### config.mk
export PLATFORM = asap7
export DESIGN_NAME = seg7_scan_driver
export DESIGN_NICKNAME = d
export VERILOG_FILES = /design/src/rtl/seg7_pkg.sv /design/src/rtl/seg7_decode.sv /design/src/rtl/seg7_scan_driver.sv
export SDC_FILE = /design/constraint.sdc
export NUM_CORES = 1
export LEC_CHECK = 0
export ABC_AREA = 1
export BUFFER_PORTS_ARGS = -buffer_cell BUFx2_ASAP7_75t_R
export CAP_MARGIN = 20
export CORE_MARGIN = 2
export CORE_UTILIZATION = 43
export CORNER = BC
export CTS_CLUSTER_DIAMETER = 15
export DETAILED_ROUTE_END_ITERATION = 16
export RECOVER_POWER = 100
export SKIP_CTS_REPAIR_TIMING = 1
export SLEW_MARGIN = 20
export SYNTH_ARGS = -nofsm -noshare
export SYNTH_HDL_FRONTEND = slang
export SYNTH_SLANG_ARGS = --single-unit
### constraint.sdc
# times in ps, capacitances in fF
create_clock -name i_clk -period 185 [get_ports i_clk]
set_input_delay 27.75 -clock i_clk [delete_from_list [all_inputs] [get_ports i_clk]]
set_output_delay 27.75 -clock i_clk [all_outputs]
set_load 1 [all_outputs]
### src/rtl/seg7_pkg.sv
// Shared segment patterns, handshake state type and width helper for the scan driver.
package seg7_pkg;

    // Segment patterns, bit0 = a ... bit6 = g, logical (active-high) polarity
    localparam logic [6:0] SEG_0     = 7'b0111111;
    localparam logic [6:0] SEG_1     = 7'b0000110;
    localparam logic [6:0] SEG_2     = 7'b1011011;
    localparam logic [6:0] SEG_3     = 7'b1001111;
    localparam logic [6:0] SEG_4     = 7'b1100110;
    localparam logic [6:0] SEG_5     = 7'b1101101;
    localparam logic [6:0] SEG_6     = 7'b1111101;
    localparam logic [6:0] SEG_7     = 7'b0000111;
    localparam logic [6:0] SEG_8     = 7'b1111111;
    localparam logic [6:0] SEG_9     = 7'b1101111;
    localparam logic [6:0] SEG_A     = 7'b1110111;
    localparam logic [6:0] SEG_B     = 7'b1111100;
    localparam logic [6:0] SEG_C     = 7'b0111001;
    localparam logic [6:0] SEG_D     = 7'b1011110;
    localparam logic [6:0] SEG_E     = 7'b1111001;
    localparam logic [6:0] SEG_F     = 7'b1110001;
    localparam logic [6:0] SEG_BLANK = 7'b0000000;

    // Input handshake: idle (ready) or holding a pending word until the frame boundary
    typedef enum logic {
        ST_PEND = 1'b0,
        ST_IDLE = 1'b1
    } hs_state_t;

    // Ceiling log2, never below 1 so a register of that width always exists
    function automatic int unsigned clog2(input int unsigned value);
        int unsigned width;
        width = 0;
        while ((64'd1 << width) < 64'(value)) width++;
        return (width == 0) ? 1 : width;
    endfunction

endpackage

### src/rtl/seg7_decode.sv
// Combinational 4-bit code to 7-segment decoder with hex enable and forced blank.
module seg7_decode
    import seg7_pkg::*;
(
    input  logic [3:0] code,
    input  logic       hex_en,
    input  logic       blank,
    output logic [6:0] seg
);

    // Codes 10..15 only light up in hex mode; blank overrides everything
    always_comb begin
        seg = SEG_BLANK;
        if (!blank) begin
            case (code)
                4'h0: seg = SEG_0;
                4'h1: seg = SEG_1;
                4'h2: seg = SEG_2;
                4'h3: seg = SEG_3;
                4'h4: seg = SEG_4;
                4'h5: seg = SEG_5;
                4'h6: seg = SEG_6;
                4'h7: seg = SEG_7;
                4'h8: seg = SEG_8;
                4'h9: seg = SEG_9;
                4'hA: seg = hex_en ? SEG_A : SEG_BLANK;
                4'hB: seg = hex_en ? SEG_B : SEG_BLANK;
                4'hC: seg = hex_en ? SEG_C : SEG_BLANK;
                4'hD: seg = hex_en ? SEG_D : SEG_BLANK;
                4'hE: seg = hex_en ? SEG_E : SEG_BLANK;
                4'hF: seg = hex_en ? SEG_F : SEG_BLANK;
            endcase
        end
    end

endmodule

### src/rtl/seg7_scan_driver.sv
// Time-multiplexed N-digit 7-segment driver; new words take effect only at frame boundaries.
module seg7_scan_driver
    import seg7_pkg::*;
#(
    parameter int unsigned N_DIGITS       = 4,
    parameter int unsigned SCAN_DIV       = 1000,
    parameter int unsigned ACTIVE_LOW_SEG = 0,
    parameter int unsigned LZ_BLANK       = 1
) (
    input  logic                  i_clk,
    input  logic                  i_rstn,
    input  logic                  i_valid,
    output logic                  o_ready,
    input  logic [4*N_DIGITS-1:0] i_value,
    input  logic [N_DIGITS-1:0]   i_dp,
    input  logic                  i_hex_en,
    output logic [6:0]            o_seg,
    output logic                  o_dp,
    output logic [N_DIGITS-1:0]   o_an,
    output logic                  o_frame
);

    localparam int unsigned VAL_W = 4 * N_DIGITS;
    localparam int unsigned IDX_W = clog2(N_DIGITS);
    localparam int unsigned CNT_W = clog2(SCAN_DIV);
    localparam logic             INV      = (ACTIVE_LOW_SEG != 0);
    localparam logic             LZ_EN    = (LZ_BLANK != 0);
    localparam logic [CNT_W-1:0] CNT_LAST = CNT_W'(SCAN_DIV - 1);
    localparam logic [CNT_W-1:0] CNT_PRE  = CNT_W'(SCAN_DIV - 2);
    localparam logic [IDX_W-1:0] IDX_LAST = IDX_W'(N_DIGITS - 1);

    hs_state_t             state_q, state_d;
    logic [CNT_W-1:0]      cnt_q;
    logic [IDX_W-1:0]      idx_q;
    logic                  frame_q;
    logic [VAL_W-1:0]      pend_value, disp_value;
    logic [N_DIGITS-1:0]   pend_dp, disp_dp;
    logic                  pend_hex, disp_hex;
    logic [6:0]            seg_q;
    logic                  dp_q;
    logic [N_DIGITS-1:0]   an_q;

    logic                  wrap, wrap_last;
    logic                  load_pend, load_disp_in, load_disp_pend;
    logic [3:0]            digit;
    logic                  digit_dp, blank, all_zero;
    logic [N_DIGITS-1:0]   lz;
    logic [6:0]            dec_seg;

    assign wrap      = (cnt_q == CNT_LAST);
    assign wrap_last = wrap && (idx_q == IDX_LAST);

    // Prescaler, digit index and a frame pulse registered to coincide with the last wrap
    always_ff @(posedge i_clk or negedge i_rstn) begin
        if (!i_rstn) begin
            cnt_q   <= '0;
            idx_q   <= '0;
            frame_q <= 1'b0;
        end else begin
            if (wrap) begin
                cnt_q <= '0;
                idx_q <= (idx_q == IDX_LAST) ? '0 : idx_q + IDX_W'(1);
            end else begin
                cnt_q <= cnt_q + CNT_W'(1);
            end
            frame_q <= (cnt_q == CNT_PRE) && (idx_q == IDX_LAST);
        end
    end

    // Handshake state register
    always_ff @(posedge i_clk or negedge i_rstn) begin
        if (!i_rstn) state_q <= ST_IDLE;
        else         state_q <= state_d;
    end

    // Handshake next state: accept into pending, or straight to display on a boundary
    always_comb begin
        state_d        = state_q;
        load_pend      = 1'b0;
        load_disp_in   = 1'b0;
        load_disp_pend = 1'b0;
        case (state_q)
            ST_IDLE: begin
                if (i_valid) begin
                    if (wrap_last) begin
                        load_disp_in = 1'b1;
                    end else begin
                        load_pend = 1'b1;
                        state_d   = ST_PEND;
                    end
                end
            end
            ST_PEND: begin
                if (wrap_last) begin
                    load_disp_pend = 1'b1;
                    state_d        = ST_IDLE;
                end
            end
            default: state_d = ST_IDLE;
        endcase
    end

    // Pending and display word registers
    always_ff @(posedge i_clk or negedge i_rstn) begin
        if (!i_rstn) begin
            pend_value <= '0;
            pend_dp    <= '0;
            pend_hex   <= 1'b0;
            disp_value <= '0;
            disp_dp    <= '0;
            disp_hex   <= 1'b0;
        end else begin
            if (load_pend) begin
                pend_value <= i_value;
                pend_dp    <= i_dp;
                pend_hex   <= i_hex_en;
            end
            if (load_disp_in) begin
                disp_value <= i_value;
                disp_dp    <= i_dp;
                disp_hex   <= i_hex_en;
            end else if (load_disp_pend) begin
                disp_value <= pend_value;
                disp_dp    <= pend_dp;
                disp_hex   <= pend_hex;
            end
        end
    end

    // Leading-zero mask from the top digit down, then mux out the active digit
    always_comb begin
        digit    = 4'h0;
        digit_dp = 1'b0;
        blank    = 1'b0;
        all_zero = 1'b1;
        lz       = '0;
        for (int k = N_DIGITS - 1; k >= 0; k--) begin
            all_zero = all_zero && (disp_value[4*k +: 4] == 4'h0);
            lz[k]    = all_zero;
        end
        lz[0] = 1'b0;
        for (int k = 0; k < N_DIGITS; k++) begin
            if (idx_q == IDX_W'(k)) begin
                digit    = disp_value[4*k +: 4];
                digit_dp = disp_dp[k];
                blank    = LZ_EN && lz[k];
            end
        end
    end

    seg7_decode u_decode (
        .code   (digit),
        .hex_en (disp_hex),
        .blank  (blank),
        .seg    (dec_seg)
    );

    // Output register, polarity applied here so reset values are inverted too
    always_ff @(posedge i_clk or negedge i_rstn) begin
        if (!i_rstn) begin
            seg_q <= {7{INV}};
            dp_q  <= INV;
            an_q  <= {N_DIGITS{INV}};
        end else begin
            seg_q <= dec_seg ^ {7{INV}};
            dp_q  <= digit_dp ^ INV;
            an_q  <= (N_DIGITS'(1) << idx_q) ^ {N_DIGITS{INV}};
        end
    end

    assign o_ready = (state_q == ST_IDLE);
    assign o_seg   = seg_q;
    assign o_dp    = dp_q;
    assign o_an    = an_q;
    assign o_frame = frame_q;

endmodule

==> results.ini, run 1 <==
[outcome]
outcome = finished, violations left
violations = hold timing, setup timing

[floorplanning]
core_area_sq_um = 136.0
die_w_um = 15.82
die_h_um = 15.82
design.portCount = 38
start_util = 0.4414
die_area_sq_um = 250.2
rows = 43

[placed_design]
place_congestion = 0.5587
hpwl_um = 914
placed_area_sq_um = 73.31
placement.io_buffers = 37
dp_slack_ps = -19.56

[clocking]
clock_tree.buffer_depth = 2
cts_sinks = 68
cts_root_buf = BUFx4_ASAP7_75t_R
clock_latency_ps = 47
cts_made_buffers = 9
cts-htree-levels = 3
clock_pin_slew_on_the_worst_setup_and_hold_paths_ps = 17
tritoncts_clock_tree = built

[grt]
vias_in_the_first_global_route = 3960
grt_start_max_net_pins = 27
grt_pass1_wl_um = 1915
aggregate_global_routing_overflow = 0
total_global_route_track_usage = 0.05912

[power]
power_per_cell_area_nw_per_um2 = 12380
clock_power_share = 0.428
switching_share = 0.2865
internal-power_w = 0.0007030
power.share.combinational = 0.091
power.switching_w = 0.0002824
peakVddDrop_uv = 5568
p_leak_nw = 50.53
seq_power_share = 0.481

[sta]
timing.final.max_slew_violations = 0
relSlewSlack = 0.7324
finalCritPeriodShare = 1.113
hold_slack_ps = -0.1092
grt_setup_unrepaired = true
setup_total_negative_slack_ps = -774.5
achievable_freq_mhz = 4858
worstMarginPinSlew_ps = 85.64
setup_viol_count_final = 49
final.setup_skew_ps = 2.784
post-route-min-period_ps = 205.8
final.setup.worst_slack_ps = -20.83
report.final.hold_viol_count = 1

[setup_path]
worst_r2r_startpoint = idx_q[1]
worstSetupStartpoint = idx_q[1]
capturing_element_type_of_the_critical_path = flip-flop
critical_path_cell_with_the_highest_stage_delay = DFFASRHQNx1_ASAP7_75t_R
cp_data_required_time_ps = 218
path_class = reg -> reg
critPathMaxFanout = 5
timing.critical_path.cells = BUFx6f, NOR2x2, BUFx3, NAND2x1, NAND2x1, NOR2x2, BUFx6f, NAND3x1, NAND2x1, NOR2x1, AOI21x1
worstSetupStartpointType = flip-flop
crit_path_max_incr_delay_ps = 49
cp_data_arrival_time_ps = 239
cell_type_with_the_highest_occurrence_count_on_the_critical_path = NAND2x1_ASAP7_75t_R

[final_layout]
insertedDiodeCount = 0
drive_gt1_frac = 0.3178
flow.area_growth_from_synthesis_pct = 32.56
final_design_area_no_fill_sq_um = 79.61
fillers = 757
nets = 664

[routing]
remaining_drc_errors = 0
first_drt_pass_iteration_count = 3
routed_wirelength_um = 1168
wl_per_cell_um = 1.598
drt_iter0_markers = 90
postRouteAntennaNets = 0
drt-vias-per-instance = 5.840
route.vias.total = 4269

[logic_synthesis]
synth_seq_cells = 68
netlist.area_leader.share = 0.4292
synth_area_per_cell_sq_um = 0.1332
synth_area_sq_um = 60.06
synth_seq_area_share = 0.4292
ys_warn_count = 1
ys_top_cells_by_area = DFFASRHQNx1_ASAP7_75t_R, OAI21x1_ASAP7_75t_R, NAND2x1_ASAP7_75t_R
synthFlopType = DFFASRHQNx1_ASAP7_75t_R
synthArstFlopShare = 1.000
yosys.area.top_type = DFFASRHQNx1_ASAP7_75t_R
syn_inst_count = 451
synth_cell_type_count = 29

[flow_run]
drv.max_cap_violation_count = 0

[worst_hold_path]
hold_path_class = in -> async

Yosys cell counts, types with 2 or more instances:
| library cell | number |
|---|---|
| AOI21x1_ASAP7_75t_R | 14 |
| BUFx2_ASAP7_75t_R | 13 |
| DFFASRHQNx1_ASAP7_75t_R | 68 |
| NAND3x1_ASAP7_75t_R | 5 |
| OR4x1_ASAP7_75t_R | 2 |
| XOR2x2_ASAP7_75t_R | 4 |
| AND3x1_ASAP7_75t_R | 31 |
| INVx1_ASAP7_75t_R | 85 |
| NOR2x1_ASAP7_75t_R | 30 |
| OA21x2_ASAP7_75t_R | 2 |
| INVx2_ASAP7_75t_R | 4 |
| NAND2x1_ASAP7_75t_R | 55 |
| AND2x2_ASAP7_75t_R | 5 |
| NAND2x2_ASAP7_75t_R | 4 |
| BUFx6f_ASAP7_75t_R | 4 |
| OAI21x1_ASAP7_75t_R | 69 |
| BUFx3_ASAP7_75t_R | 4 |
| NOR2x2_ASAP7_75t_R | 7 |
| AO21x1_ASAP7_75t_R | 28 |
| NOR3x1_ASAP7_75t_R | 8 |
flip-flops by register name (all words and copies together), names as in the netlist:
name and flops:
disp_value 16, pend_value 16, cnt_q 10, o_seg 7
disp_dp 4, o_an 4, pend_dp 4, idx_q 2
disp_hex 1, o_dp 1, o_frame 1, o_ready 1
pend_hex 1
worst paths after layout:
path	depth (start not counted)	slack, ps	endpoint
max in group asynchronous	3	114	pend_value[0]
setup / recovery	11	-21	o_seg[3]
min in group i_clk	4	4	pend_value[2]
hold / removal	2	-0.1	disp_dp[3]
setup reg to reg	11	-21	o_seg[3]
hold reg to reg	1	38	pend_value[13]
layer usage:
metal	global-route usage	up-vias	routed length, um
M5	0.02017	0	41
M1	-	1723	-
M3	0.1214	145	599
M4	0.01698	33	78
M7	0	-	0
M2	0.1292	2368	448
M6	0	0	0
kinds of logic (layout without fill, tap and decap cells):
| kind of cell | after synthesis | in the layout | synth area share |
|---|---|---|---|
| flops | 68 | 68 | 0.4292 |
| other cells | 1 | 68 | 0.0007283 |
| simple gates | 150 | 150 | 0.2471 |
| compound gates | 116 | 116 | 0.2122 |
| buf+inv | 112 | 239 | 0.1000 |
| xor+xnor | 4 | 4 | 0.01068 |
placed cells by master, fill, tap and decap left out, types with 11 or more instances in the layout:
master / count
INVx1_ASAP7_75t_R: 85
OAI21x1_ASAP7_75t_R: 69
DFFASRHQNx1_ASAP7_75t_R: 68
TIEHIx1_ASAP7_75t_R: 68
BUFx2_ASAP7_75t_R: 65
BUFx3_ASAP7_75t_R: 44
NAND2x1_ASAP7_75t_R: 35
AND3x1_ASAP7_75t_R: 31
AO21x1_ASAP7_75t_R: 28
NOR2x1_ASAP7_75t_R: 26
NAND2x2_ASAP7_75t_R: 24
BUFx6f_ASAP7_75t_R: 17
AOI21x1_ASAP7_75t_R: 14
NOR2x2_ASAP7_75t_R: 11
metrics by stage:
| step | util | cells | total power (W) |
|---|---|---|---|
| final | 0.5851 | 731 | 0.0009854 |
| after floorplan | - | 518 | 0.0005308 |
| after detailed placement | 0.5388 | 683 | 0.0005655 |
| after CTS | 0.5520 | 699 | 0.0009796 |
| after global placement | 0.5388 | 683 | 0.0005640 |
| after global routing | 0.5851 | 731 | 0.001015 |
layout make-up:
type	count	area, sq um	share of cell area
clock inverter	3	0.2187	0.002747
multi-input combinational	270	30.11	0.3782
timing repair buffer	132	12.25	0.1538
clock buffer	13	1.575	0.01978
tie	68	2.974	0.03736
inverter	91	4.199	0.05275
tap	86	2.508	0.03150
sequential	68	25.78	0.3238
critical path, delay by kind of cell (launching register included):
kind	cells	cell delay, ps
AND/OR/NAND/NOR	7	79
flip-flops	1	49
buffers and inverters	3	53
AO/OA/AOI/OAI	1	9
power groups by stage:
stage | Clock [W] | Combinational (W) | Sequential (W)
after floorplan | 0 | 0.0000468 | 0.000484
after global placement | 0 | 0.0000782 | 0.000486
after detailed placement | 0 | 0.0000791 | 0.000486
after CTS | 0.000426 | 0.0000792 | 0.000475
after global routing | 0.000444 | 0.0000953 | 0.000476
final | 0.000422 | 0.0000892 | 0.000474
Power figures use the tool's default switching activity.
==> run 2, diff against run 1 <==
==> constraint.sdc (replaced) <==
# times in ps, capacitances in fF
create_clock -name i_clk -period 185 [get_ports i_clk]
set_input_delay 37 -clock i_clk [delete_from_list [all_inputs] [get_ports i_clk]]
set_output_delay 37 -clock i_clk [all_outputs]
set_load 1 [all_outputs]
==> results.ini, run 2 (same netlist as run 1, synthesis figures left out) <==
[power]
power_per_cell_area_nw_per_um2 = 12470  ; was 12,380 nW/um^2
peakVddDrop_uv = 5556  ; was 5568 uV
p_leak_nw = 49.84  ; was 50.53 nW

[routing]
routedLengthm2_um = 448  ; unchanged
wl_m3_um = 603  ; was 599 um
first_drt_pass_iteration_count = 3  ; unchanged
top_signal_layer_used = M5  ; unchanged
route.vias.total = 4224  ; was 4,269
drt_iter0_markers = 64  ; was 90
drt-vias-per-instance = 5.908  ; was 5.840
routed_wirelength_um = 1164  ; was 1168 um
wl_m4_um = 76  ; was 78 um
remaining_drc_errors = 0  ; unchanged
wl_per_cell_um = 1.628  ; was 1.598 um
postRouteAntennaNets = 0  ; unchanged

[sta]
timing.final.max_slew_violations = 0  ; unchanged
relSlewSlack = 0.7322  ; was 0.7324
report.final.hold_viol_count = 0  ; was 1
achievable_freq_mhz = 4860  ; was 4858 MHz
hold_slack_ps = 2.378  ; was -0.1092 ps
final.setup_skew_ps = 2.799  ; was 2.784 ps
finalCritPeriodShare = 1.112  ; was 1.113
worstMarginPinSlew_ps = 85.69  ; was 85.64 ps
grt_setup_unrepaired = true  ; unchanged
final.setup.worst_slack_ps = -20.77  ; was -20.83 ps
setup_viol_count_final = 49  ; unchanged
post-route-min-period_ps = 205.8  ; about the same

[final_layout]
mostFrequentLayoutCells = INVx1_ASAP7_75t_R, OAI21x1_ASAP7_75t_R, DFFASRHQNx1_ASAP7_75t_R, TIEHIx1_ASAP7_75t_R, BUFx2_ASAP7_75t_R  ; unchanged
mostFrequentLayoutCell = INVx1_ASAP7_75t_R  ; unchanged
area.sequential_sq_um = 25.78  ; unchanged
finish.utilization = 0.5766  ; was 0.5851
final_design_area_no_fill_sq_um = 78.44  ; was 79.61 sq um
insertedDiodeCount = 0  ; unchanged
multiInputGateArea_sq_um = 30.11  ; unchanged
reg_top3 = disp_value: 16 flops, pend_value: 16 flops, cnt_q: 10 flops  ; unchanged
fillers = 756  ; was 757
drive_gt1_frac = 0.3005  ; was 0.3178
flow.area_growth_from_synthesis_pct = 30.61  ; was 32.56%
nets = 648  ; was 664
final-instance-count-excl-fill = 715  ; was 731

[setup_path]
capturing_element_type_of_the_critical_path = flip-flop  ; unchanged
cp_data_arrival_time_ps = 239  ; about the same
path_class = reg -> reg  ; unchanged
critPathMaxFanout = 5  ; unchanged
cp_data_required_time_ps = 218  ; about the same
regToRegSetupSlack_ps = -21  ; about the same
worstSetupStartpointType = flip-flop  ; unchanged

[clocking]
clock_latency_ps = 47  ; about the same
clock_pin_slew_on_the_worst_setup_and_hold_paths_ps = 18  ; was 17 ps
clock_tree.buffer_depth = 2  ; unchanged
cts_root_buf = BUFx4_ASAP7_75t_R  ; unchanged
cts_sinks = 68  ; unchanged
tritoncts_clock_tree = built  ; unchanged
cts-htree-levels = 3  ; unchanged
cts_made_buffers = 9  ; unchanged

[placed_design]
place_congestion = 0.5587  ; unchanged
post-place-cells = 683  ; unchanged
placement.io_buffers = 37  ; unchanged
placed_area_sq_um = 73.31  ; unchanged
hpwl_um = 914  ; unchanged

[outcome]
violations = setup timing  ; was hold timing, setup timing
outcome = finished, violations left  ; unchanged

[floorplanning]
die_area_sq_um = 250.2  ; unchanged
core_area_sq_um = 136.0  ; unchanged
die_w_um = 15.82  ; unchanged
start_util = 0.4414  ; unchanged
die_h_um = 15.82  ; unchanged
design.portCount = 38  ; unchanged
rows = 43  ; unchanged

[grt]
vias_in_the_first_global_route = 3960  ; unchanged
total_global_route_track_usage = 0.05912  ; unchanged
grt_pass1_wl_um = 1915  ; unchanged
aggregate_global_routing_overflow = 0  ; unchanged
grt_start_max_net_pins = 27  ; unchanged

[flow_run]
drv.max_cap_violation_count = 0  ; unchanged

[worst_hold_path]
hold_path_class = in -> reg  ; was in -> async

run 2: cell type report:
class,count,share of cell area
well taps,86,0.03197
multi-input cells,270,0.3838
clock buffers,13,0.02007
clock inverters,3,0.002788
tie cells,68,0.03792
repair buffers,116,0.1413
flip-flops and latches,68,0.3286
inverters,91,0.05353
run 2: worst paths after layout:
| kind | depth (start not counted) | endpoint | from |
|---|---|---|---|
| min in group asynchronous | 2 | disp_dp[3] | i_rstn |
| max reg2reg | 11 | o_seg[3] | idx_q[1] |
| min | 3 | pend_dp[1] | i_dp[1] |
| max | 11 | o_seg[3] | idx_q[1] |
| min reg2reg | 1 | pend_value[13] | pend_value[13] |
| max in group asynchronous | 3 | pend_value[0] | i_rstn |
run 2: power by group:
part / internal (W) / switching, W
Clock: 0.000215 / 0.000207
Combinational: 0.0000270 / 0.0000549
Sequential: 0.000455 / 0.0000193
Total: 0.000697 / 0.000281
run 2: critical path, cell delays in order, from the launching register on:
cell and delay, ps:
DFFASRHQNx1_ASAP7_75t_R 49, BUFx6f_ASAP7_75t_R 21, NOR2x2_ASAP7_75t_R 15, BUFx3_ASAP7_75t_R 17, NAND2x1_ASAP7_75t_R 8, NAND2x1_ASAP7_75t_R 11, NOR2x2_ASAP7_75t_R 14, BUFx6f_ASAP7_75t_R 15
NAND3x1_ASAP7_75t_R 9, NAND2x1_ASAP7_75t_R 13, NOR2x1_ASAP7_75t_R 10, AOI21x1_ASAP7_75t_R 9
run 2: per-layer routing:
metal  up-vias  track usage
M3         147       0.1214
M1        1691            -
M4          35      0.01698
M6           0            0
M5           0      0.02017
M2        2351       0.1292
M7           -            0
run 2: through the flow:
stage	worst slack (ps)	power [W]	setup TNS [ps]
after floorplan	-9.895	0.0005308	-47.73
after global placement	-17.95	0.0005640	-371.4
after detailed placement	-19.56	0.0005655	-403.9
after CTS	-23.53	0.0009796	-581.0
after global routing	-28.71	0.001008	-1191
final	-20.77	0.0009782	-774.2
==> run 3, diff against run 2 <==
--- a/config.mk
+++ b/config.mk
@@ -8,6 +8,7 @@
 export ABC_AREA = 1
 export BUFFER_PORTS_ARGS = -buffer_cell BUFx2_ASAP7_75t_R
 export CAP_MARGIN = 20
+export CORE_ASPECT_RATIO = 0.5
 export CORE_MARGIN = 2
 export CORE_UTILIZATION = 43
 export CORNER = BC
==> constraint.sdc (replaced) <==
# times in ps, capacitances in fF
create_clock -name i_clk -period 239 [get_ports i_clk]
set_input_delay 47.8 -clock i_clk [delete_from_list [all_inputs] [get_ports i_clk]]
set_output_delay 47.8 -clock i_clk [all_outputs]
set_load 1 [all_outputs]
==> results.ini, run 3 (same netlist as run 1, synthesis figures left out) <==
[outcome]
outcome = finished, final reports clean  ; was finished, violations left

[power]
p_leak_nw = 37.85  ; was 49.84 nW
power_per_cell_area_nw_per_um2 = 10790  ; was 12,470 nW/um^2
peakVddDrop_uv = 3946  ; was 5556 uV
power_w = 0.0007438  ; was 0.0009782 W

[setup_path]
endpoint = o_seg[0]  ; was o_seg[3]
worstSetupStartpointType = flip-flop  ; unchanged
cp_data_required_time_ps = 273  ; was 218 ps
r2r_end = o_seg[0]  ; was o_seg[3]
reg2reg_path_depth = 11  ; unchanged
regToRegSetupSlack_ps = 11  ; was -21 ps
capturing_element_type_of_the_critical_path = flip-flop  ; unchanged
worst_r2r_startpoint = idx_q[1]  ; unchanged
critPathMaxFanout = 8  ; was 5
worstSetupStartpoint = idx_q[1]  ; unchanged
path_class = reg -> reg  ; unchanged
cp_data_arrival_time_ps = 262  ; was 239 ps

[grt]
grt_start_max_net_pins = 24  ; was 27
grt_pass1_wl_um = 1802  ; was 1915 um
aggregate_global_routing_overflow = 0  ; unchanged
vias_in_the_first_global_route = 3690  ; was 3,960
total_global_route_track_usage = 0.05380  ; was 0.05912

[sta]
setup_total_negative_slack_ps = 0  ; was -774.2 ps
finalCritPeriodShare = 0.9527  ; was 1.112
setup_viol_count_final = 0  ; was 49
report.final.hold_viol_count = 0  ; unchanged
grt_setup_unrepaired = false  ; was true
achievable_freq_mhz = 4392  ; was 4860 MHz
post-route-min-period_ps = 227.7  ; was 205.8 ps
timing.final.max_slew_violations = 0  ; unchanged
final.setup_skew_ps = 3.812  ; was 2.799 ps
worstMarginPinSlew_ps = 119.5  ; was 85.69 ps
relSlewSlack = 0.6267  ; was 0.7322

[final_layout]
reg_top3 = disp_value: 16 flops, pend_value: 16 flops, cnt_q: 10 flops  ; unchanged
final_design_area_no_fill_sq_um = 68.96  ; was 78.44 sq um
fillers = 807  ; was 756
insertedDiodeCount = 0  ; unchanged
finish.utilization = 0.5119  ; was 0.5766
area.sequential_sq_um = 25.78  ; unchanged
drive_gt1_frac = 0.1761  ; was 0.3005
mostFrequentLayoutCells = INVx1_ASAP7_75t_R, OAI21x1_ASAP7_75t_R, DFFASRHQNx1_ASAP7_75t_R, TIEHIx1_ASAP7_75t_R, NAND2x1_ASAP7_75t_R  ; was INVx1_ASAP7_75t_R, OAI21x1_ASAP7_75t_R, DFFASRHQNx1_ASAP7_75t_R, TIEHIx1_ASAP7_75t_R, BUFx2_ASAP7_75t_R
mostFrequentLayoutCell = INVx1_ASAP7_75t_R  ; unchanged
flow.area_growth_from_synthesis_pct = 14.83  ; was 30.61%
multiInputGateArea_sq_um = 28.17  ; was 30.11 sq um
nets = 587  ; was 648

[floorplanning]
die_area_sq_um = 256.0  ; was 250.2 sq um
die_h_um = 12.36  ; was 15.82 um
rows = 30  ; was 43
core_area_sq_um = 134.7  ; was 136.0 sq um
die_w_um = 20.71  ; was 15.82 um
start_util = 0.4458  ; was 0.4414
design.portCount = 38  ; unchanged

[routing]
drt-vias-per-instance = 6.272  ; was 5.908
routed_wirelength_um = 1075  ; was 1164 um
wl_per_cell_um = 1.712  ; was 1.628 um
first_drt_pass_iteration_count = 3  ; unchanged
postRouteAntennaNets = 0  ; unchanged
drt_iter0_markers = 116  ; was 64
route.vias.total = 3939  ; was 4,224
remaining_drc_errors = 0  ; unchanged

[worst_hold_path]
hold_path_class = in -> async  ; was in -> reg

[placed_design]
place_congestion = 0.5256  ; was 0.5587
placed_area_sq_um = 67.18  ; was 73.31 sq um
hpwl_um = 832  ; was 914 um
placement.io_buffers = 37  ; unchanged

[clocking]
clock_pin_slew_on_the_worst_setup_and_hold_paths_ps = 17  ; was 18 ps
tritoncts_clock_tree = built  ; unchanged
clock_tree.buffer_depth = 2  ; unchanged
cts_made_buffers = 9  ; unchanged
clock_latency_ps = 48  ; was 47 ps
cts_root_buf = BUFx4_ASAP7_75t_R  ; unchanged
cts-htree-levels = 3  ; unchanged
cts_sinks = 68  ; unchanged

[flow_run]
drv.max_cap_violation_count = 0  ; unchanged

==> run 3: cell types whose count changed in the layout (fill, tap and decap cells not counted), moves of 7 or more <==
cell                 before  now
BUFx2_ASAP7_75t_R        49   42
BUFx3_ASAP7_75t_R        44    9
BUFx6f_ASAP7_75t_R       17    4
NAND2x1_ASAP7_75t_R      35   55
NAND2x2_ASAP7_75t_R      24    4
==> run 3: worst min path at each step <==
| stage | endpoint | from | slack (ps) |
|---|---|---|---|
| after floorplan | o_ready | i_rstn | 22 |
| after global placement | pend_value[0] | pend_value[0] | 38 |
| after detailed placement | pend_value[7] | pend_value[7] | 38 |
| after CTS | pend_value[14] | i_rstn | 3 |
| after global routing | pend_value[14] | i_rstn | 1 |
| final | pend_value[14] | i_rstn | 3 |
==> run 3: metal layers <==
metal | routed length, um | GRT usage
M3 | 504 | 0.1026
M5 | 35 | 0.01272
M6 | 0 | 0
M2 | 459 | 0.1263
M4 | 75 | 0.02080
M7 | 0 | 0
==> run 3: metrics by stage <==
stage / hold WS, ps / std cells / worst slack (ps)
3_3_place_gp: 38.06 / 610 / 14.13
5_1_grt: 1.472 / 628 / 3.016
3_5_place_dp: 38.17 / 610 / 11.62
6_report: 3.109 / 628 / 11.31
4_1_cts: 2.928 / 626 / 9.915
2_1_floorplan: 22.01 / 518 / 40.34
==> run 3: critical path, cell delays in order, from the launching register on <==
cell                     delay, ps
DFFASRHQNx1_ASAP7_75t_R         49
BUFx2_ASAP7_75t_R               25
BUFx6f_ASAP7_75t_R              19
NOR2x2_ASAP7_75t_R              11
NAND2x1_ASAP7_75t_R              8
NAND2x1_ASAP7_75t_R             12
NOR2x2_ASAP7_75t_R              21
NAND2x2_ASAP7_75t_R             26
INVx3_ASAP7_75t_R               11
NOR2x2_ASAP7_75t_R              10
NOR2x1_ASAP7_75t_R              12
AOI21x1_ASAP7_75t_R              9
==> run 3: layout make-up <==
type	count	area share
repair buffers	55	0.06427
flip-flops and latches	68	0.3738
well taps	60	0.02537
inverters	91	0.05983
tie cells	68	0.04313
clock buffers	11	0.01924
clock inverters	5	0.005920
multi-input cells	270	0.4085
==> run 3: power breakdown <==
group	switching (W)	leakage [nW]	internal [W]
Sequential	0.0000148	8.10	0.000352
Clock	0.000169	1.36	0.000149
Combinational	0.0000398	28.4	0.0000195
